===== src/rtl/pc_seq_pkg.sv =====
// Shared types and constants for the PC sequencer and its next-PC mux.
package pc_seq_pkg;

    typedef enum logic [1:0] {
        BOOT  = 2'd0,
        RUN   = 2'd1,
        STALL = 2'd2,
        HALT  = 2'd3
    } pc_state_t;

    localparam logic [1:0] PC_SRC_SEQ    = 2'b00;
    localparam logic [1:0] PC_SRC_BRANCH = 2'b01;
    localparam logic [1:0] PC_SRC_JUMP   = 2'b10;

    localparam int unsigned PC_INCR = 4;

    // Jump outranks a taken branch; 2'b11 is never produced.
    function automatic logic [1:0] decode_pc_src(input logic branch,
                                                 input logic branch_taken,
                                                 input logic jump);
        logic [1:0] src;
        src = PC_SRC_SEQ;
        if (jump) begin
            src = PC_SRC_JUMP;
        end else if (branch && branch_taken) begin
            src = PC_SRC_BRANCH;
        end
        return src;
    endfunction

endpackage


===== src/rtl/pc_sequencer_next_pc_mux.sv =====
// NextPCMux: picks the sequential, branch or jump target as next_pc.
module pc_sequencer_next_pc_mux
    import pc_seq_pkg::*;
#(
    parameter int unsigned XLEN = 32
) (
    input  logic [XLEN-1:0] pc_plus_4,
    input  logic [XLEN-1:0] branch_target,
    input  logic [XLEN-1:0] jump_target,
    input  logic [1:0]      pc_src,
    output logic [XLEN-1:0] next_pc
);

    // Select the next PC; the unused 2'b11 code falls back to sequential flow.
    always_comb begin
        next_pc = pc_plus_4;
        case (pc_src)
            PC_SRC_BRANCH: next_pc = branch_target;
            PC_SRC_JUMP:   next_pc = jump_target;
            default:       next_pc = pc_plus_4;
        endcase
    end

endmodule


===== src/rtl/pc_sequencer.sv =====
// PC sequencer: owns the architectural PC, sequences stall/halt/resume,
// traps misaligned redirects and counts retired instructions.
//
// state | meaning
// BOOT  | single cycle after reset release, PC held at RESET_VECTOR
// RUN   | normal flow, one instruction may commit per cycle
// STALL | datapath not ready, PC held until stall drops
// HALT  | debug halt or misaligned trap, PC held until resume
module pc_sequencer
    import pc_seq_pkg::*;
#(
    parameter int unsigned     XLEN         = 32,
    parameter logic [XLEN-1:0] RESET_VECTOR = '0
) (
    input  logic            clk,
    input  logic            rst_n,
    input  logic            stall,
    input  logic            branch,
    input  logic            branch_taken,
    input  logic            jump,
    input  logic [XLEN-1:0] branch_target,
    input  logic [XLEN-1:0] jump_target,
    input  logic            halt_req,
    input  logic            resume,
    output logic [XLEN-1:0] pc,
    output logic [XLEN-1:0] pc_plus_4,
    output logic [1:0]      pc_src,
    output logic            instr_valid,
    output logic            halted,
    output logic            misaligned_trap,
    output logic [31:0]     instret
);

    pc_state_t       state_q, state_d;
    logic [XLEN-1:0] pc_q, pc_d;
    logic [31:0]     instret_q, instret_d;
    logic            trap_q, trap_d;
    logic [XLEN-1:0] next_pc;
    logic            active;
    logic            redirect;
    logic            misalign;
    logic            advance;

    assign active    = (state_q == RUN) || (state_q == STALL);
    assign pc_plus_4 = pc_q + XLEN'(PC_INCR);

    // Redirect select is only meaningful while instructions can commit.
    always_comb begin
        pc_src = PC_SRC_SEQ;
        if (active) begin
            pc_src = decode_pc_src(branch, branch_taken, jump);
        end
    end

    pc_sequencer_next_pc_mux #(
        .XLEN(XLEN)
    ) u_next_pc_mux (
        .pc_plus_4    (pc_plus_4),
        .branch_target(branch_target),
        .jump_target  (jump_target),
        .pc_src       (pc_src),
        .next_pc      (next_pc)
    );

    assign redirect = (pc_src != PC_SRC_SEQ);
    assign misalign = redirect && (next_pc[1:0] != 2'b00);
    assign advance  = active && !stall && !halt_req && !misalign;

    // Next-state logic: halt_req beats misalign beats stall beats commit.
    always_comb begin
        state_d   = state_q;
        pc_d      = pc_q;
        instret_d = instret_q;
        trap_d    = trap_q;
        case (state_q)
            BOOT: begin
                state_d = RUN;
            end
            RUN, STALL: begin
                if (halt_req) begin
                    state_d = HALT;
                end else if (misalign) begin
                    state_d = HALT;
                    trap_d  = 1'b1;
                end else if (stall) begin
                    state_d = STALL;
                end else begin
                    state_d = RUN;
                end
            end
            HALT: begin
                if (resume && !halt_req) begin
                    state_d = RUN;
                    trap_d  = 1'b0;
                end
            end
            default: begin
                state_d = BOOT;
            end
        endcase
        if (advance) begin
            pc_d      = next_pc;
            instret_d = instret_q + 32'd1;
        end
    end

    // State, PC, retire counter and trap flag registers.
    always_ff @(posedge clk or negedge rst_n) begin
        if (!rst_n) begin
            state_q   <= BOOT;
            pc_q      <= RESET_VECTOR;
            instret_q <= '0;
            trap_q    <= 1'b0;
        end else begin
            state_q   <= state_d;
            pc_q      <= pc_d;
            instret_q <= instret_d;
            trap_q    <= trap_d;
        end
    end

    assign pc              = pc_q;
    assign instret         = instret_q;
    assign misaligned_trap = trap_q;
    assign halted          = (state_q == HALT);
    assign instr_valid     = advance;

endmodule


===== config.mk =====
export PLATFORM = asap7
export DESIGN_NAME = pc_sequencer
export DESIGN_NICKNAME = d
export VERILOG_FILES = /design/src/rtl/pc_seq_pkg.sv /design/src/rtl/pc_sequencer_next_pc_mux.sv /design/src/rtl/pc_sequencer.sv
export SDC_FILE = /design/constraint.sdc
export NUM_CORES = 1
export LEC_CHECK = 0
export ABC_AREA = 1
export BUFFER_PORTS_ARGS = -buffer_cell BUFx2_ASAP7_75t_R
export CAP_MARGIN = 20
export CORE_MARGIN = 1.5
export CORE_UTILIZATION = 50
export CORNER = BC
export CTS_BUF_LIST = BUFx4_ASAP7_75t_R BUFx8_ASAP7_75t_R
export DETAILED_ROUTE_END_ITERATION = 10
export HOLD_SLACK_MARGIN = 12.0
export PLACE_DENSITY = 0.73
export SKIP_CTS_REPAIR_TIMING = 1
export SYNTH_ARGS = -nofsm -noshare
export SYNTH_HDL_FRONTEND = slang
export SYNTH_SLANG_ARGS = --single-unit

===== constraint.sdc =====
# times in ps, capacitances in fF
create_clock -name clk -period 400 [get_ports clk]
set_clock_uncertainty 5 [all_clocks]
set_input_delay 20 -clock clk [delete_from_list [all_inputs] [get_ports clk]]
set_output_delay 20 -clock clk [all_outputs]
set_load 1 [all_outputs]

==> results of run 1 <==
power by group through the flow:
stage	sequential (mW)	combinational (mW)	clock, mW
final	0.360	0.733	0.174
after global routing	0.365	0.767	0.184
after CTS	0.359	0.670	0.175
after detailed placement	0.366	0.668	0
after global placement	0.364	0.663	0
after floorplan	0.352	0.486	0
metrics by stage:
step	power, mW	hold slack (ps)
finish	1.266	3.516
global route	1.316	7.516
CTS	1.205	-13.92
detailed placement	1.033	36.19
global placement	1.027	35.01
floorplan	0.8379	-1.904
final timing paths:
path	start	cells after the start	endpoint	slack, ps
max	state_q[1]	7	instr_valid	57
min	rst_n	1	instret[14]	4
max reg2reg	state_q[1]	8	pc[2]	98
min reg2reg	instret[2]	1	instret[2]	38
max in group asynchronous	rst_n	1	instret[0]	329
min in group clk	resume	5	state_q[1]	14
area by class of cell:
class                           instances  area share, %
Clock inverter                          7         0.5604
Tie cell                               67          2.682
Clock buffer                            9         0.8407
Tap cell                               92          2.455
Multi-Input combinational cell        469          46.29
Sequential cell                        67          23.25
Timing Repair Buffer                  305          20.42
Inverter                               87          3.509
Yosys cell counts, types with 16 or more instances:
library cell,count
NOR2x1_ASAP7_75t_R,118
NAND2x1_ASAP7_75t_R,97
INVx1_ASAP7_75t_R,85
DFFASRHQNx1_ASAP7_75t_R,67
AOI21x1_ASAP7_75t_R,39
AND2x2_ASAP7_75t_R,33
OAI21x1_ASAP7_75t_R,33
XOR2x2_ASAP7_75t_R,33
AO22x1_ASAP7_75t_R,26
BUFx2_ASAP7_75t_R,18
NOR3x1_ASAP7_75t_R,17
NAND3x1_ASAP7_75t_R,16
logic make-up after synthesis:
logic type,synth area share (%)
AOI/OAI and AO/OA,17.75
xor gates and xnor gates,6.874
buffers and inverters,6.909
DFF,31.10
other,0.05356
and+or+nand+nor,37.31
per-layer routing:
| layer | global-route usage, % | part of all wire, % | vias to the layer above |
|---|---|---|---|
| M3 | 19.48 | 48 | 475 |
| M4 | 2.803 | 10 | 118 |
| M6 | 0 | 0 | 0 |
| M5 | 3.344 | 5.8 | 2 |
| M1 | - | - | 2689 |
| M7 | 0 | 0 | - |
| M2 | 21.98 | 35 | 3740 |
sequential cells by signal (all words and copies together), names as in the netlist:
name	flops
state_q	2
instret	32
misaligned_trap	1
pc	32
critical path, delay by kind of cell, from the launching register on:
| kind | cells | cell delay [ps] |
|---|---|---|
| buffers and inverters | 3 | 110 |
| and+or+nand+nor | 3 | 60 |
| DFF | 1 | 52 |
| xor gates and xnor gates | 1 | 39 |
==> reports/results.txt, run 1 <==
Cells with a size suffix above 1 make up 41.84% of the layout. The logs give 0 for the remaining number of nets flagged by the antenna check after routing and 23.37% for the worst slew margin relative to its limit. The initial utilization of the core area, before any placement, comes to 51.59%. The master cell of the clock root buffer is BUFx4_ASAP7_75t_R. STA puts the critical path data arrival time at 318 ps. For this run, asynchronously set or reset flops after synthesis account for 100.0%. Synthesis inferred 67 register bits. The library cells used most frequently in the layout, excluding fill and tap cells, are BUFx2_ASAP7_75t_R (300), NOR2x1_ASAP7_75t_R (118), NAND2x1_ASAP7_75t_R (97).

At the pin with the least slew margin, the transition time is 245.2 ps. The final instance count without filler cells is 1103. Once detailed placement completed, the half-perimeter wirelength came to 1598 microns.

Of the total power, combinational logic draws 57.9%. The number of placed instances, taps included, is 959. For the clock sink total, the log shows 67. The detailed router finished its first iteration with 165 violations.

Across the whole layout, storage elements account for 25.40 sq um. For the Yosys warning count, the log shows 1. The static power due to leakage was 60.00 nW. The run gives 0 as the final hold violation count. The worst setup path is captured at a primary output.

In this run the number of H-tree levels came out at 3. The top cell type by area accounts for 31.10% of the synthesized area. The switching share of power was 43.74%; the worst-case setup margin in the final layout was 56.68 ps. Among all flip-flop cells after synthesis, the most frequent one is DFFASRHQNx1_ASAP7_75t_R. Count of endpoints failing setup in the final report: 0. The worst setup path is of the reg -> out kind. The share of the cycle needed by the critical path after routing works out to 85.83%. Power spread over the standard cell area amounts to 11590 nW/um^2.

For the via count of the first global-routing pass, the log shows 6078. The run gives 110.6 ps as the worst slack after detailed placement. The signal on the critical path passes through XNOR2x2 > NOR3x1 > NOR2x2 > NAND3x2 > BUFx3 > INVx2 > BUFx2.

In this run, the clock network consumes 13.7% of the power. In this run the worst hold path is classified as in -> async. Clock edge transition at the registers on the reported setup and hold paths: 18 ps. The maximum net fanout on the critical path was 23. The logs give 219 microns for the M4 wirelength from detailed routing and 0 for the aggregate global routing overflow. For this run, the total global-route usage over all layers was measured as 9.752%. The layout has 880 filler cells. The tools report the distinct cell type count after synthesis as 29. Setup repair after global routing left no endpoint under its margin.

At the end of routability-driven placement, the weighted congestion stood at 0.5483. The critical path required time came out at 375 ps. The die outline width is 15.78 microns. In this run the vertical extent of the chip is 15.78 microns. The slowest stage of the critical path belongs to the cell DFFASRHQNx1_ASAP7_75t_R. The logs give 68 for the largest net degree at the start of global routing and 69.03% for the utilization after layout. The run finished with clean final reports.

Before antenna repair, the detailed router went through 4 iterations. Setup total negative slack on the finished layout was measured at 0 ps. Across the run, the number of max-cap violations was 0. The total of buffers placed on input and output ports was 172; the synthesized cell area was 81.66 sq um.

The fmax was 2913 MHz. After detailed routing, the average wire length per cell comes to 1.912 microns. For the post-route cell area, the log shows 109.3 sq um.

The worst setup path is launched from a register. The footprint of the multi-input gates is 50.58 sq um. The library cell used most frequently in the layout, excluding fill and tap cells, is BUFx2_ASAP7_75t_R.

The final layout contains 1078 nets. The synthesized design spends more area on one cell type than any other, namely DFFASRHQNx1_ASAP7_75t_R. Compared with the post-synthesis result, the final layout area differs by 33.80%. The run gives 9 as the number of buffers added by the clock tree synthesis step. The tools report the global-route wire length before repair as 3109 microns. The standard-cell row count was 46; the cell count after synthesis was 647. TritonCTS built the clock tree.

The tools report the total I/O pin count as 173. The routed length on M3 is 1019 microns, and the final critical-path required period is 343.3 ps. The wire length on M2 is 747 microns.

For the design internal power, the log shows 0.7122 mW. The placed standard-cell area is 98.40 sq um. The via density per instance was 6.368; the portion of total power attributed to sequential cells was 28.4%.

The run gives 0 as the antenna diode count. The die covers 249.0 sq um. The sequential cell area fraction in the yosys report was 31.10%. After detailed routing, the total wire length is 2109 microns. Sorting the synthesized cells by area gives the leading types as DFFASRHQNx1_ASAP7_75t_R (31%), NOR2x1_ASAP7_75t_R (13%), NAND2x1_ASAP7_75t_R (10%).

In this run the standard cell core region covers 158.3 sq um. The run gives 49 ps as the clock network latency to the later pin of the worst-skew pair. A synthesized cell averages 0.1262 sq um.

The analysis attributes to net switching a power of 0.5537 mW. For the vias after detailed routing, the log shows 7024. The clock passes through at most 2 buffers. Count of pins over their slew limit: 0. The run gives 2.942 mV as the worst voltage drop across the vdd grid. In the routed design, unresolved DRC markers number 0. The longest individual stage delay on the worst path works out to 52 ps.
(Power assumes the default switching activity.)
==> inputs of run 2 (changes only) <==
--- a/config.mk
+++ b/config.mk
@@ -5,7 +5,7 @@
 export SDC_FILE = /design/constraint.sdc
 export NUM_CORES = 1
 export LEC_CHECK = 0
-export ABC_AREA = 1
+export ABC_AREA = 0
 export BUFFER_PORTS_ARGS = -buffer_cell BUFx2_ASAP7_75t_R
 export CAP_MARGIN = 20
 export CORE_MARGIN = 1.5
@@ -14,7 +14,7 @@
 export CTS_BUF_LIST = BUFx4_ASAP7_75t_R BUFx8_ASAP7_75t_R
 export DETAILED_ROUTE_END_ITERATION = 10
 export HOLD_SLACK_MARGIN = 12.0
-export PLACE_DENSITY = 0.73
+export PLACE_DENSITY = 0.76
 export SKIP_CTS_REPAIR_TIMING = 1
 export SYNTH_ARGS = -nofsm -noshare
 export SYNTH_HDL_FRONTEND = slang
==> reports/results.txt, run 2 <==
The maximum net fanout on the critical path is 16. The average detailed-routed wire length per instance was 2.029 microns; the worst voltage drop across the vdd grid was 10.22 mV. Using the TritonRoute via totals, the vias-per-cell ratio works out to 6.716. The cell count after synthesis is 453, and the total wire length after detailed routing is 1757 microns. The count of endpoints failing setup in the final report came out at 0. The run gives 0 as the count of pins over their slew limit. The worst slew margin relative to its limit was 22.82%. During I/O placement, the number of pins put on the boundary was 173. Ranked by instance count, the synthesized netlist is headed by INVx1_ASAP7_75t_R (71), DFFASRHQNx1_ASAP7_75t_R (67), XNOR2x2_ASAP7_75t_R (45). Vertical extent of the die: 14.28 microns. The first global-routing pass estimated 2559 microns of wire. The die outline width came out at 14.28 microns. Library cell occupying the most area in the post-synthesis netlist: DFFASRHQNx1_ASAP7_75t_R. The number of antenna diodes in the final layout is 0. Post-synthesis sequential element count: 67. Counting along the longest clock path gives a buffer depth of 2. The starting utilization of the core area came out at 51.16%. The flow ran to the end, and the final reports show no timing, DRC or antenna violations. The H-tree generated during clock tree synthesis spans 3 levels. Once detailed placement completed, the half-perimeter wirelength came to 1275 microns. The longest individual stage delay on the worst path works out to 55 ps. The distinct cell type count after synthesis was 35; the final instance count without filler cells was 866. Clock tree synthesis selected as its root buffer the cell BUFx4_ASAP7_75t_R. The slowest library cell on the worst path is DFFASRHQNx1_ASAP7_75t_R. From synthesis to final layout, the design area changed by 39.40%. After filler insertion, the fill cell instance count of the layout stands at 642.

The most common cell in the synthesized netlist is INVx1_ASAP7_75t_R. The final route contains 5816 vias. The cell count of the worst reg-to-reg path came out at 8. The tools report the capturing element type of the critical path as a primary output.

The number of buffers added by the clock tree synthesis step was 9. The tools report the type of element launching the critical path as a register. The weighted congestion reported at the end of routability-driven placement is 0.5667. The critical path required time is 375 ps, and the fraction of post-synthesis cell area in the top cell type by area is 39.93%. The pin slew with the least headroom to its limit came out at 247.0 ps. The DRC marker count from the first detailed-route iteration was 176. Sorting the synthesized cells by area gives the leading types as DFFASRHQNx1_ASAP7_75t_R (40%), XNOR2x2_ASAP7_75t_R (11%), INVx1_ASAP7_75t_R (4.9%).

In this run the worst hold path is classified as in -> async. Power per unit of standard cell area: 13090 nW/um^2. Data arrives at the worst endpoint at 317 ps. After clock tree synthesis, the clock-pin slew on the worst setup and hold paths is 18 ps.

The routed length on M3 was 847 microns. The share of the cycle needed by the critical path after routing is 85.62%. For the worst-skew pair, the clock arrives at the later sink with an insertion delay of 48 ps. The final critical-path required period is 342.5 ps, and the DRC violation count after routing is 0.

Of the cells placed in the final design, the portion with a size suffix greater than 1 is 50.89%. The run gives 592 microns as the wire length on M2. Standard-cell row count: 41.

For this run, the post-layout net count is 851. Port buffering added 172 buffers. The logs give 2920 MHz for the fmax and 0 for the remaining number of nets flagged by the antenna check after routing. TritonCTS built the clock tree. In this run the standard cell core region covers 124.3 sq um. The mapped netlist covers 63.61 sq um. In the layout the commonest cells are BUFx2_ASAP7_75t_R (272), INVx1_ASAP7_75t_R (71), DFFASRHQNx1_ASAP7_75t_R (67), TIEHIx1_ASAP7_75t_R (67), XNOR2x2_ASAP7_75t_R (45). Most used flip-flop cell after synthesis: DFFASRHQNx1_ASAP7_75t_R. The logs give 1 for the Yosys warning count and 67 for the clock sink total. The die covers 203.9 sq um. Setup repair after global routing left no endpoint under its margin. For this run, the register share of the synthesized area comes to 39.93%. Detailed routing placed a total of 217 microns of wire on M4.

The sum of negative setup slack is 0 ps, and the total routing usage reported by global routing is 9.567%. The library cell used most frequently in the layout, excluding fill and tap cells, is BUFx2_ASAP7_75t_R. Each instance of the synthesized netlist takes up on average 0.1404 sq um. Entering global routing, the biggest net connects 68 pins. The path length in cells of the critical path came out at 6.

The run gives 0 as the final hold violation count. The cell family contributing the most delay on the critical path is buffers and inverters. Summed over all cells, the static leakage comes to 49.75 nW. The tools report the via count of the first global-routing pass as 5021. The critical path in this run is classified as reg -> out. Count of buffer and inverter cells on the critical path: 3. The critical path goes through XOR2x2 > AND5x2 > OR2x2 > INVx1 > BUFx3 > BUFx2.

For this run, asynchronously set or reset flops after synthesis account for 100.0%. Once layout is complete, the utilization of the core stands at 71.32%. The count of TritonRoute iterations in the first routing pass was 4. For this run the aggregate overflow at the end of global routing stands at 0. The number of maximum-capacitance violations was 0; the overall power was 1.161 mW.

Including well taps, the total number of placed cells is 750.
==> run 2: changes by cell type in the layout (fill, tap and decap cells not counted), moves of 25 or more <==
cell / delta
XNOR2x2_ASAP7_75t_R: +43
XOR2x2_ASAP7_75t_R: -31
NAND2x1_ASAP7_75t_R: -87
BUFx2_ASAP7_75t_R: -28
AOI21x1_ASAP7_75t_R: -33
AO21x1_ASAP7_75t_R: +25
NOR2x1_ASAP7_75t_R: -103
==> run 2: worst paths after layout <==
| path | end | startpoint | slack (ps) |
|---|---|---|---|
| setup / recovery | instr_valid | state_q[0] | 58 |
| hold / removal | pc[23] | rst_n | 14 |
| setup reg to reg | pc[12] | state_q[0] | 72 |
| hold reg to reg | pc[31] | pc[31] | 35 |
| max in group asynchronous | instret[16] | rst_n | 317 |
| min in group clk | pc[17] | branch_target[17] | 17 |
==> run 2: power by group <==
part	total, mW	internal [mW]	switching (mW)
clock	0.181	0.0791	0.101
sequential	0.382	0.297	0.0848
combinational	0.599	0.348	0.251
total	1.16	0.724	0.437
==> run 2: per-layer routing <==
metal / up-vias / global-route usage, % / part of all wire [%]
M7: - / 0 / 0
M5: 0 / 3.816 / 5.6
M1: 2154 / - / -
M2: 3077 / 20.34 / 34
M4: 115 / 4.279 / 12
M6: 0 / 0 / 0
M3: 470 / 18.62 / 48
==> run 2: metrics by stage <==
| stage | cell area, sq um | hold WS, ps | setup slack (ps) |
|---|---|---|---|
| 3_3_place_gp | 79.74 | 33.35 | 108.8 |
| 6_report | 88.68 | 13.71 | 57.53 |
| 5_1_grt | 88.68 | 15.74 | 48.03 |
| 2_1_floorplan | 66.50 | -1.904 | 148.4 |
| 3_5_place_dp | 79.74 | 34.63 | 105.1 |
| 4_1_cts | 81.39 | -15.21 | 58.26 |
==> run 2: logic make-up (layout without fill, tap and decap cells) <==
group | Yosys count | in the layout | share of synthesized area, %
other | 1 | 67 | 0.06876
and+or+nand+nor | 123 | 123 | 18.89
xor gates and xnor gates | 49 | 49 | 12.40
AOI/OAI and AO/OA | 115 | 115 | 20.63
DFF | 67 | 67 | 39.93
buffers and inverters | 98 | 363 | 8.091
==> run 2: area by class of cell <==
class	instances	area [sq um]	area share, %
Multi-Input combinational cell	287	33.02	37.24
Sequential cell	67	25.40	28.64
Timing Repair Buffer	276	20.18	22.76
Inverter	71	3.106	3.502
Clock inverter	5	0.4520	0.5097
Tap cell	82	2.391	2.696
Tie cell	67	2.931	3.305
Clock buffer	11	1.196	1.348
==> inputs of run 3 (changes only) <==
--- a/config.mk
+++ b/config.mk
@@ -7,12 +7,14 @@
 export LEC_CHECK = 0
 export ABC_AREA = 0
 export BUFFER_PORTS_ARGS = -buffer_cell BUFx2_ASAP7_75t_R
-export CAP_MARGIN = 20
+export CAP_MARGIN = 5
+export CORE_ASPECT_RATIO = 1.75
 export CORE_MARGIN = 1.5
 export CORE_UTILIZATION = 50
 export CORNER = BC
 export CTS_BUF_LIST = BUFx4_ASAP7_75t_R BUFx8_ASAP7_75t_R
 export DETAILED_ROUTE_END_ITERATION = 10
+export GPL_ROUTABILITY_DRIVEN = 0
 export HOLD_SLACK_MARGIN = 12.0
 export PLACE_DENSITY = 0.76
 export SKIP_CTS_REPAIR_TIMING = 1
==> reports/results.txt, run 3 (synthesis gave the netlist of run 2 again) <==
The switching share of power is 36.72%. The die area was 206.6 sq um. The total area inside the core boundary comes to 123.6 sq um. The tools report the count of TritonRoute iterations in the first routing pass as 4.

The total net switching power was 0.4243 mW; the overall power was 1.155 mW. The detailed router finished its first iteration with 165 violations. The largest single stage delay on the critical path is 60 ps. The internal portion of the total power is 0.7310 mW. The worst setup path is captured at a primary output.

For the DRC violation count after routing, the log shows 0. The slowest library cell on the worst path was DFFASRHQNx1_ASAP7_75t_R. The run finished with clean final reports.

The clock tree synthesis step divided the H-tree into 3 levels. The critical path goes through OR5x1 > OR3x1 > OR3x1 > OR2x2 > XNOR2x2 > BUFx2. The run gives 1359 microns as the HPWL reported at the end of detailed placement. Across every metal layer, demand over resource in global routing totals 9.836%.

Count of pins over their slew limit: 0. Dividing the detail-routed wire length by the instance count gives 2.049 microns. Pin placement for this block handled 173 I/O pins. The number of buffers added by the clock tree synthesis step came out at 9. The die is 11.53 microns wide.

The worst register-to-register path begins at state_q[0]. Per report_power, the sequential group accounts for 33.1% of the total. The type of the most critical hold path is in -> async.

The logs give 0 for the final hold violation count and 0 ps for the sum of negative setup slack. In this run the clock root is driven by a BUFx4_ASAP7_75t_R. The kind of cell with the highest combined delay along the critical path is simple AND/OR/NAND/NOR gates.

Cells fill 72.06% of the core in the end. In this run the vertical extent of the chip is 17.92 microns. In the finished design, the share of the clock period the worst path needs comes to 84.05%. The most critical setup path has its startpoint at pc[2]. The type of element launching the critical path is a register.

TritonCTS built the clock tree. The first global-routing pass estimated 2624 microns of wire. The endpoint arrival time on the critical path is 311 ps, and the total of buffers placed on input and output ports is 172.

Power spread over the standard cell area amounts to 12970 nW/um^2. For the pin with the worst max-slew slack, the measured transition is 235.1 ps. Entering global routing, the biggest net connects 68 pins.

The critical path's most frequent cell is OR3x1_ASAP7_75t_R. The remaining number of nets flagged by the antenna check after routing is 0, and the area growth from synthesis to layout is 40.02%. Combinational cells account for 51.7% of the total power. Once the floorplan was initialized, standard cells occupied 51.46% of the core.

The tree built by TritonCTS fans out to 67 sinks. The leading cell type in the layout, fill and taps excluded was BUFx2_ASAP7_75t_R. The run gives 2974 MHz as the fmax. Setup violations remaining at the end of the flow were counted as 0. The run gives 375 ps as the critical path required time. The static power due to leakage came out at 49.50 nW.

Of all nets on the critical path, the largest fanout is 8. At the later pin of the worst-skew pair, clock insertion delay measures 46 ps. The clock edge transition at the registers on the reported setup and hold paths was 16 ps; the total wire length after detailed routing was 1815 microns. The via density per instance was 6.632. Worst slew margin relative to its limit: 26.53%.

Number of maximum-capacitance violations: 0. Aggregate global routing overflow: 0. The longest clock path from root to sink contains 2 buffers. At the end of the flow, the number of nets in the layout was 847. The final critical-path required period was 336.2 ps.

The tools report the via count of the first global-routing pass as 5219. The worst-case IR drop observed on VDD is 3.816 mV. The share of total power dissipated in the clock network is 15.2%.

The count of buffer and inverter cells on the critical path is 1. Setup repair after global routing left no endpoint under its margin. The routed layout has 5876 vias. The worst setup path is of the reg -> out kind. The repair_antennas step left the layout with diodes totalling 0. In the layout the commonest cells are BUFx2_ASAP7_75t_R (268), INVx1_ASAP7_75t_R (71), DFFASRHQNx1_ASAP7_75t_R (67), TIEHIx1_ASAP7_75t_R (67), XNOR2x2_ASAP7_75t_R (45).

In the final layout, the share of cells above drive strength 1 is 50.51%. Row generation in the floorplan step produced 54 rows.
==> run 3: cell count changes in the layout (fill, tap and decap cells not counted), sizes merged <==
cell	delta
INV	-3
BUF	-3
==> run 3: final timing paths <==
| check | cells after the start | to | slack, ps |
|---|---|---|---|
| max | 6 | pc_plus_4[17] | 64 |
| min | 1 | misaligned_trap | 6 |
| max reg2reg | 8 | pc[21] | 67 |
| min reg2reg | 1 | pc[31] | 35 |
| max in group asynchronous | 1 | pc[15] | 333 |
| min in group clk | 4 | pc[10] | 13 |
==> run 3: metrics by stage <==
| step | std cells | cell area (sq um) | setup slack (ps) | hold slack, ps |
|---|---|---|---|---|
| floorplan | 519 | 66.50 | 148.4 | -1.904 |
| global placement | 776 | 80.50 | 106.7 | 33.69 |
| detailed placement | 776 | 80.50 | 102.9 | 33.56 |
| CTS | 790 | 82.07 | 66.85 | -14.46 |
| global route | 886 | 89.07 | 56.20 | 12.15 |
| finish | 886 | 89.07 | 63.79 | 6.262 |
==> run 3: worst register-to-register path: cells and delay by family (launching register included) <==
kind            cells  stage delay (ps)
simple gates        3              157
flops               1               55
xor+xnor            1               47
compound gates      2               39
buf+inv             2               27
==> run 3: metal layers <==
metal	GRT usage, %	wire (microns)	up-vias
M7	0	0	-
M1	-	-	2142
M4	4.103	199	124
M3	21.69	966	474
M5	4.987	131	0
M6	0	0	0
M2	17.10	517	3136
==> run 3: area by class of cell <==
class | instances | area [sq um]
inverters | 71 | 3.106
fillers | 670 | 34.54
flip-flops and latches | 67 | 25.40
repair buffers | 272 | 19.89
tie cells | 67 | 2.931
clock buffers | 12 | 1.443
multi-input cells | 287 | 33.02
well taps | 108 | 3.149
clock inverters | 2 | 0.1312
==> run 3: power groups by stage <==
stage,Combinational (mW),Sequential (mW),Clock (mW)
global route,0.622,0.388,0.185
detailed placement,0.559,0.387,0
CTS,0.561,0.382,0.176
floorplan,0.374,0.367,0
global placement,0.554,0.386,0
finish,0.597,0.383,0.176
